$ cat config.mk
export PLATFORM = asap7
export DESIGN_NAME = rom_uart_streamer
export DESIGN_NICKNAME = d
export VERILOG_FILES = /design/src/rtl/uart_pkg.sv /design/src/rtl/rom_uart_streamer.sv
export SDC_FILE = /design/constraint.sdc
export NUM_CORES = 1
export LEC_CHECK = 0
export ABC_AREA = 1
export BUFFER_PORTS_ARGS = -buffer_cell BUFx2_ASAP7_75t_R
export CORE_MARGIN = 0.5
export CORE_UTILIZATION = 30
export CORNER = WC
export DETAILED_ROUTE_END_ITERATION = 6
export GPL_TIMING_DRIVEN = 0
export PLACE_DENSITY_LB_ADDON = 0.08
export SKIP_CTS_REPAIR_TIMING = 1
export SLEW_MARGIN = 20
export SYNTH_ARGS = -nofsm -noshare
export SYNTH_HDL_FRONTEND = slang
export SYNTH_SLANG_ARGS = --single-unit
export TNS_END_PERCENT = 10
$ cat constraint.sdc
# times in ps, capacitances in fF
create_clock -name clk -period 960 [get_ports clk]
set_input_delay 48 -clock clk [delete_from_list [all_inputs] [get_ports clk]]
set_output_delay 48 -clock clk [all_outputs]
set_load 1 [all_outputs]
$ cat src/rtl/uart_pkg.sv
// Shared definitions for the ROM -> UART streamer: FSM state encoding and
// default character width.
package uart_pkg;

    localparam int DEF_DATA_WIDTH = 8;

    // 3-bit state encoding, IDLE must stay 0 so a cleared register is idle.
    localparam logic [2:0] S_IDLE      = 3'd0;
    localparam logic [2:0] S_FETCH     = 3'd1;
    localparam logic [2:0] S_WAIT_RDY  = 3'd2;
    localparam logic [2:0] S_START     = 3'd3;
    localparam logic [2:0] S_WAIT_ACK  = 3'd4;
    localparam logic [2:0] S_WAIT_DONE = 3'd5;
    localparam logic [2:0] S_NEXT      = 3'd6;

endpackage

$ cat src/rtl/rom_uart_streamer.sv
// rom_uart_streamer: walks ROM addresses 0..MSG_LEN-1, waits out the ROM read
// latency, and hands each byte to uart_tx with a one-cycle start pulse,
// waiting for the transmitter to accept and finish each character.
// Optional build macro ROM_UART_STREAMER_NUL_TERM_EN: a zero byte ends the
// message early (C-string style) instead of being transmitted.
module rom_uart_streamer
    import uart_pkg::*;
#(
    parameter int ADDR_WIDTH  = 5,
    parameter int DATA_WIDTH  = DEF_DATA_WIDTH,
    parameter int MSG_LEN     = 2**ADDR_WIDTH,
    parameter int ROM_LATENCY = 1
) (
    input  logic                  clk,
    input  logic                  rst_n,
    input  logic                  go,
    input  logic                  loop,
    input  logic                  abort,
    output logic [ADDR_WIDTH-1:0] addr,
    input  logic [DATA_WIDTH-1:0] rom_data,
    output logic [DATA_WIDTH-1:0] tx_data,
    output logic                  tx_start,
    input  logic                  tx_ready,
    output logic                  busy,
    output logic                  done
);

    localparam logic [ADDR_WIDTH-1:0] LAST_ADDR = ADDR_WIDTH'(MSG_LEN - 1);
    localparam logic [2:0]            LAT_INIT  = 3'(ROM_LATENCY);

    logic [2:0] state;
    logic [2:0] lat_cnt;
    logic       abort_pending;
    logic       abort_now;
    logic       last;

    // An abort seen this cycle acts immediately; one seen earlier is remembered.
    assign abort_now = abort | abort_pending;
    assign last      = (addr == LAST_ADDR);
    assign busy      = (state != S_IDLE);

    // Main sequencer: address walk, latency wait, start/ack handshake.
    always_ff @(posedge clk or negedge rst_n) begin
        if (!rst_n) begin
            state         <= S_IDLE;
            addr          <= '0;
            tx_data       <= '0;
            tx_start      <= 1'b0;
            done          <= 1'b0;
            abort_pending <= 1'b0;
            lat_cnt       <= '0;
        end else begin
            tx_start <= 1'b0;
            done     <= 1'b0;
            if (state != S_IDLE && abort)
                abort_pending <= 1'b1;

            case (state)
                S_IDLE: begin
                    addr          <= '0;
                    abort_pending <= 1'b0;
                    // go together with abort is treated as no request
                    if (go && !abort) begin
                        state   <= S_FETCH;
                        lat_cnt <= LAT_INIT;
                    end
                end

                // Dwell ROM_LATENCY cycles with addr stable so rom_data settles.
                S_FETCH: begin
                    if (abort_now) begin
                        addr          <= '0;
                        done          <= 1'b1;
                        abort_pending <= 1'b0;
                        state         <= S_IDLE;
                    end else if (lat_cnt <= 3'd1) begin
                        lat_cnt <= '0;
                        state   <= S_WAIT_RDY;
                    end else begin
                        lat_cnt <= lat_cnt - 3'd1;
                    end
                end

                S_WAIT_RDY: begin
                    if (abort_now) begin
                        addr          <= '0;
                        done          <= 1'b1;
                        abort_pending <= 1'b0;
                        state         <= S_IDLE;
                    end
`ifdef ROM_UART_STREAMER_NUL_TERM_EN
                    // NUL terminator: end of message without sending the byte
                    else if (rom_data == '0) begin
                        addr <= '0;
                        done <= 1'b1;
                        if (loop) begin
                            state   <= S_FETCH;
                            lat_cnt <= LAT_INIT;
                        end else begin
                            state <= S_IDLE;
                        end
                    end
`endif
                    else if (tx_ready) begin
                        tx_data  <= rom_data;
                        tx_start <= 1'b1;
                        state    <= S_START;
                    end
                end

                // tx_start is high for exactly this one cycle
                S_START: state <= S_WAIT_ACK;

                // Ready dropping means the transmitter took the byte; a ready
                // that lingers high never produces a second start.
                S_WAIT_ACK: if (!tx_ready) state <= S_WAIT_DONE;

                S_WAIT_DONE: if (tx_ready) state <= S_NEXT;

                S_NEXT: begin
                    if (abort_now || (last && !loop)) begin
                        addr          <= '0;
                        done          <= 1'b1;
                        abort_pending <= 1'b0;
                        state         <= S_IDLE;
                    end else if (last) begin
                        addr    <= '0;
                        done    <= 1'b1;
                        state   <= S_FETCH;
                        lat_cnt <= LAT_INIT;
                    end else begin
                        addr    <= addr + ADDR_WIDTH'(1);
                        state   <= S_FETCH;
                        lat_cnt <= LAT_INIT;
                    end
                end

                default: state <= S_IDLE;
            endcase
        end
    end

endmodule
==> results of run 1 <==
[power by group through the flow]
stage / Sequential [mW] / Combinational, mW / Clock (mW)
floorplan: 0.0376 / 0.0499 / 0
global placement: 0.0384 / 0.0615 / 0
detailed placement: 0.0384 / 0.0619 / 0
CTS: 0.0378 / 0.0620 / 0.0103
global route: 0.0383 / 0.0657 / 0.0108
finish: 0.0377 / 0.0616 / 0.00990
[registers in the layout (all words and copies together), names as in the netlist]
signal / cells
abort_pending: 1
addr: 5
done: 1
lat_cnt: 3
state: 3
tx_data: 8
tx_start: 1
[worst max path at each step]
stage | startpoint | endpoint | slack (ps) | cells past startpoint
global placement | state[2] | addr[2] | 553 | 7
CTS | state[1] | tx_data[2] | 544 | 7
detailed placement | state[1] | tx_data[6] | 553 | 7
finish | state[1] | tx_data[2] | 541 | 7
global route | state[1] | addr[1] | 529 | 9
floorplan | state[1] | addr[1] | 579 | 9
[layout make-up]
type                    count  area, um2  area share, %
well taps                  60       1.75           6.74
clock inverters             1     0.0729          0.281
flip-flops and latches     22       8.34           32.1
inverters                  31       1.50           5.78
repair buffers             38       2.77           10.7
clock buffers               3      0.219          0.842
plain buffers               2      0.408           1.57
multi-input cells          93       9.94           38.3
tie cells                  22      0.962           3.71
[per-stage QoR]
stage | power, mW | hold WS, ps | instances
after global placement | 0.0999 | 82.5 | 259
after floorplan | 0.0875 | 19.8 | 170
final | 0.109 | 10.1 | 272
after CTS | 0.110 | -10.4 | 263
after detailed placement | 0.100 | 83.8 | 259
after global routing | 0.115 | 10.9 | 272
[metal layers]
metal,vias to the layer above,routed length [um]
M4,26,13
M1,564,-
M6,0,0
M2,752,140
M7,-,0
M5,0,10
M3,52,182
[cell families (layout without fill, tap and decap cells)]
| family | Yosys count | count (layout) | synth area share, % |
|---|---|---|---|
| buffers and inverters | 33 | 75 | 9.44 |
| xor gates and xnor gates | 4 | 4 | 3.17 |
| other | 1 | 22 | 0.216 |
| AOI/OAI and AO/OA | 31 | 31 | 16.2 |
| and+or+nand+nor | 58 | 58 | 29.8 |
| DFF | 22 | 22 | 41.2 |
[worst max-delay path, cell delays in order, from the launching register on]
cell,delay (ps)
DFFASRHQNx1,148
INVx4,33
NAND2x2,24
NOR2x2,31
AND3x1,52
BUFx6f,40
BUFx12f,32
AO21x2,30
[cell usage in the layout (no fill, tap or decap)]
cell type,n
INVx2,3
NAND3x1,5
AND2x4,1
BUFx12f,1
DFFASRHQNx1,22
INVx4,1
BUFx2,41
NAND2x1,17
OAI21x1,11
AO21x2,1
XNOR2x2,2
OA21x2,2
XOR2x2,2
INVx3,3
AO21x1,11
OAI22x1,1
NOR2x1,13
NAND2x2,4
AOI21x1,5
OR3x1,6
NOR2x2,5
AND2x2,2
AND3x1,5
INVx1,25
BUFx6f,1
TIEHIx1,22
==> impl_metrics.tcl, run 1 <==
set metrics [dict create \
    m3_usage_pct 10.9 \
    yosys-top-cells-area "DFFASRHQNx1, NAND2x1, OAI21x1" \
    drtIter0Drc 5 \
    synth_seq_cells 22 \
    intPower_mw 0.0599 \
    power_density_nw_per_um2 4200 \
    synthArstFlopShare_pct 100 \
    syn_avg_cell_area_um2 0.136 \
    finalHoldViolCount 0 \
    grt_use_total_pct 5.45 \
    grt_busiest_layer "M2" \
    drtAntennaViolNets 0 \
    gp_congestion 0.488 \
    synth.most_common_cell "INVx1" \
    dieArea_um2 84.9 \
    fin_util_pct 39.3 \
    setup_viol 0 \
    setup_tns_ps 0 \
    rsz0062_at_grt "no" \
    area_growth_pct 28.3 \
    synth_seq_area_share_pct 41.2 \
    clockBufferDepth 2 \
    num-nets-final 227 \
    r2r_end "tx_data[2]" \
    worst_slack_ps 541 \
    clock-sinks 22 \
    final_cell_area_um2 26.0 \
    critPathKind "flop to flop" \
    slew_headroom_pct 51.1 \
    cp-start-kind "flop" \
    synth.top_cell.area_share_pct 41.2 \
    critPathMaxFanout 10 \
    post-dp-hpwl_um 272 \
    start_util_pct 30.6 \
    die_w_um 9.21 \
    rrSetupSlack_ps 541 \
    p_sw_share_pct 44.9 \
    drive_above_1_share_pct 32.5 \
    finalCritPeriodShare_pct 43.7 \
    nFillCells 367 \
    maxSlewViolCount 0 \
    grt_use_m2_pct 12.0 \
    core_area_um2 66.0 \
    peakVddDrop_mv 1.06 \
    leakagePower_nw 247 \
    dpl_worst_slack_ps 553 \
    routedWlPerCell_um 1.28 \
    min-delay-path-class "primary input to asynchronous set/reset pin" \
    place_area_um2 25.0 \
    syn-cell-area_um2 20.2 \
    status "finished, final reports clean" \
    yosys_most_used_dff "DFFASRHQNx1" \
    ys_top_cells_by_count "INVx1, DFFASRHQNx1, NAND2x1, NOR2x1" \
    cts_tree "done" \
    fmax_mhz 2390 \
    p_clk_share_pct 9.1 \
    worstPathArrival_ps 468 \
    row_count 30 \
    diodes 0 \
    via_count 1394 \
    grt_remaining_overflow 0 \
    clock_skew_ps 7.28 \
    p_switching_mw 0.0490 \
    clock-root-buffer "BUFx2" \
    grt_util_m4_pct 1.38 \
    final.min_clock_period_ps 419 \
    grt_pass1_vias 1357 \
    ff2ff_path_depth 7 \
    io_buffers 29 \
    chipHeight_um 9.21 \
    tightest_slew_ps 156 \
    r2r_start "state[1]" \
    route.detailed.drc 0 \
    p_comb_share_pct 56.4 \
    grt_pass1_wl_um 596 \
    maxCapViolations 0 \
    grt_max_degree 23 \
    cts.reportedPaths.clkPinSlew_ps 64 \
    yosys_warnings 1 \
    sequentialPowerShare_pct 34.5 \
    worst_skew_pair.late_latency_ps 73 \
    cp-end-kind "flop" \
    crit_required_ps 1008 \
    yosysTopAreaCell "DFFASRHQNx1" \
    post_synth_inst_count 149 \
    via_per_inst 5.13 \
    ios 30 \
    cts_buffers 3 \
    cts_max_level 1 \
    yosysUniqueCellTypes 25 \
    drt_pass1_iterations 3 \
    routed_wl_um 347 \
]
Note: power is estimated with default switching activity, not from simulation.
==> run 2, diff against run 1 <==
clock period = 400 ps   (was 960 ps; I/O delays follow)
==> impl_metrics.tcl, run 2 (same netlist as run 1, synthesis figures left out) <==
set metrics [dict create \
    status "finished, final reports clean" \
    leakagePower_nw 266 \
    drtIter0Drc 5 \
    top_register "tx_data" \
    cts_max_level 1 \
    grt_remaining_overflow 0 \
    worstPathArrival_ps 439 \
    m3_length_um 190 \
    diodes 0 \
    cp-start-kind "flop" \
    row_count 30 \
    cp_common_cell "BUFx6f" \
    grt_use_total_pct 5.45 \
    gp_congestion 0.488 \
    place_area_um2 25.0 \
    worst_skew_pair.late_latency_ps 73 \
    final_cell_mix "BUFx2, INVx1, DFFASRHQNx1, TIEHIx1, NAND2x1" \
    start_util_pct 30.6 \
    power_mw 0.271 \
    tightest_slew_ps 155 \
    clock-sinks 22 \
    clock-root-buffer "BUFx2" \
    via_count 1449 \
    post-dp-hpwl_um 272 \
    routed_wl_um 354 \
    min-delay-path-class "primary input to asynchronous set/reset pin" \
    largest_reg_flops 8 \
    peakVddDrop_mv 2.48 \
    clock_skew_ps 7.37 \
    cp-startpoint "state[1]" \
    routedWlPerCell_um 1.24 \
    power_density_nw_per_um2 9970 \
    path_cells "BUFx6f, INVx4, NAND2x2, NOR2x2, AND3x1, BUFx6f, BUFx12f, AO21x2" \
    area_growth_pct 34.4 \
    crit_path_end "tx_data[2]" \
    grt_max_degree 23 \
    num-nets-final 241 \
    critPathKind "flop to flop" \
    rrSetupSlack_ps 10 \
    clockBufferDepth 2 \
    cp_num_buf_inv 4 \
    finalCritPeriodShare_pct 97.6 \
    setup_viol 0 \
    final.min_clock_period_ps 390 \
    fmax_mhz 2560 \
    maxCapViolations 0 \
    r2r_end "tx_data[2]" \
    via_per_inst 5.07 \
    crit_required_ps 449 \
    cts_tree "done" \
    final_common_cell "BUFx2" \
    r2r_start "state[1]" \
    dieArea_um2 84.9 \
    crit_cells 8 \
    final_cell_area_um2 27.2 \
    cp_slowest_cell "DFFASRHQNx1" \
    critPathMaxFanout 10 \
    chipHeight_um 9.21 \
    core_area_um2 66.0 \
    drive_above_1_share_pct 36.7 \
    die_w_um 9.21 \
    finalHoldViolCount 0 \
    critPathTopFamily "buffers and inverters" \
    rsz0062_at_grt "no" \
    slew_headroom_pct 51.6 \
    ios 30 \
    wl_m2_um 139 \
    maxSlewViolCount 0 \
    cp-end-kind "flop" \
    drt_pass1_iterations 3 \
    ff2ff_path_depth 8 \
    grt_pass1_vias 1357 \
    max_stage_delay_ps 105 \
    fin_util_pct 41.2 \
    io_buffers 29 \
    drtAntennaViolNets 0 \
    cts_buffers 3 \
    top_regs "tx_data x8, addr x5" \
    cts.reportedPaths.clkPinSlew_ps 65 \
    wl_m4_um 13 \
    grt_pass1_wl_um 596 \
    route.detailed.drc 0 \
]
==> run 2: changes by cell type in the layout (fill, tap and decap cells not counted) <==
cell,before,now
BUFx2,41,52
BUFx6f,1,4
==> run 2: power by group <==
group	internal, mW	switching (mW)	total (mW)
registers	0.0705	0.0133	0.0838
clock network	0.00701	0.0170	0.0240
logic	0.0736	0.0897	0.163
==> run 2: per-layer routing <==
metal,share of wire (%),GRT usage [%],vias to the layer above
M5,3.1,2.14,0
M4,3.7,1.38,26
M6,0,0,0
M1,-,-,592
M3,54,10.9,46
M2,39,12.0,785
M7,0,0,-
==> run 2: area by class of cell <==
class | instances | area [um2]
timing repair buffer | 52 | 4.01
sequential | 22 | 8.34
inverter | 31 | 1.50
buffer | 2 | 0.408
tap | 60 | 1.75
clock inverter | 1 | 0.0729
multi-input combinational | 93 | 9.94
tie | 22 | 0.962
clock buffer | 3 | 0.219
fill | 371 | 38.8
==> run 2: per-stage QoR <==
stage               worst slack [ps]  hold WS, ps  setup TNS (ps)  instances
floorplan                       19.1        -8.25               0        170
global placement               -7.04         56.2           -41.7        259
detailed placement             -6.98         57.1           -63.3        259
CTS                            -16.0        -38.4            -160        263
global route                    1.19         3.66               0        286
finish                          9.64         1.69               0        286
==> run 2: how the worst min path moves through the flow <==
stage                start       endpoint
5_1_grt              rst_n       state[0]
2_1_floorplan        rst_n  abort_pending
6_report             rst_n       state[0]
3_5_place_dp   rom_data[1]     tx_data[1]
4_1_cts              rst_n     lat_cnt[2]
3_3_place_gp         rst_n  abort_pending
==> run 2: worst min-delay path, cell delays in order <==
cell	delay [ps]
BUFx2	19
BUFx2	23
BUFx2	75
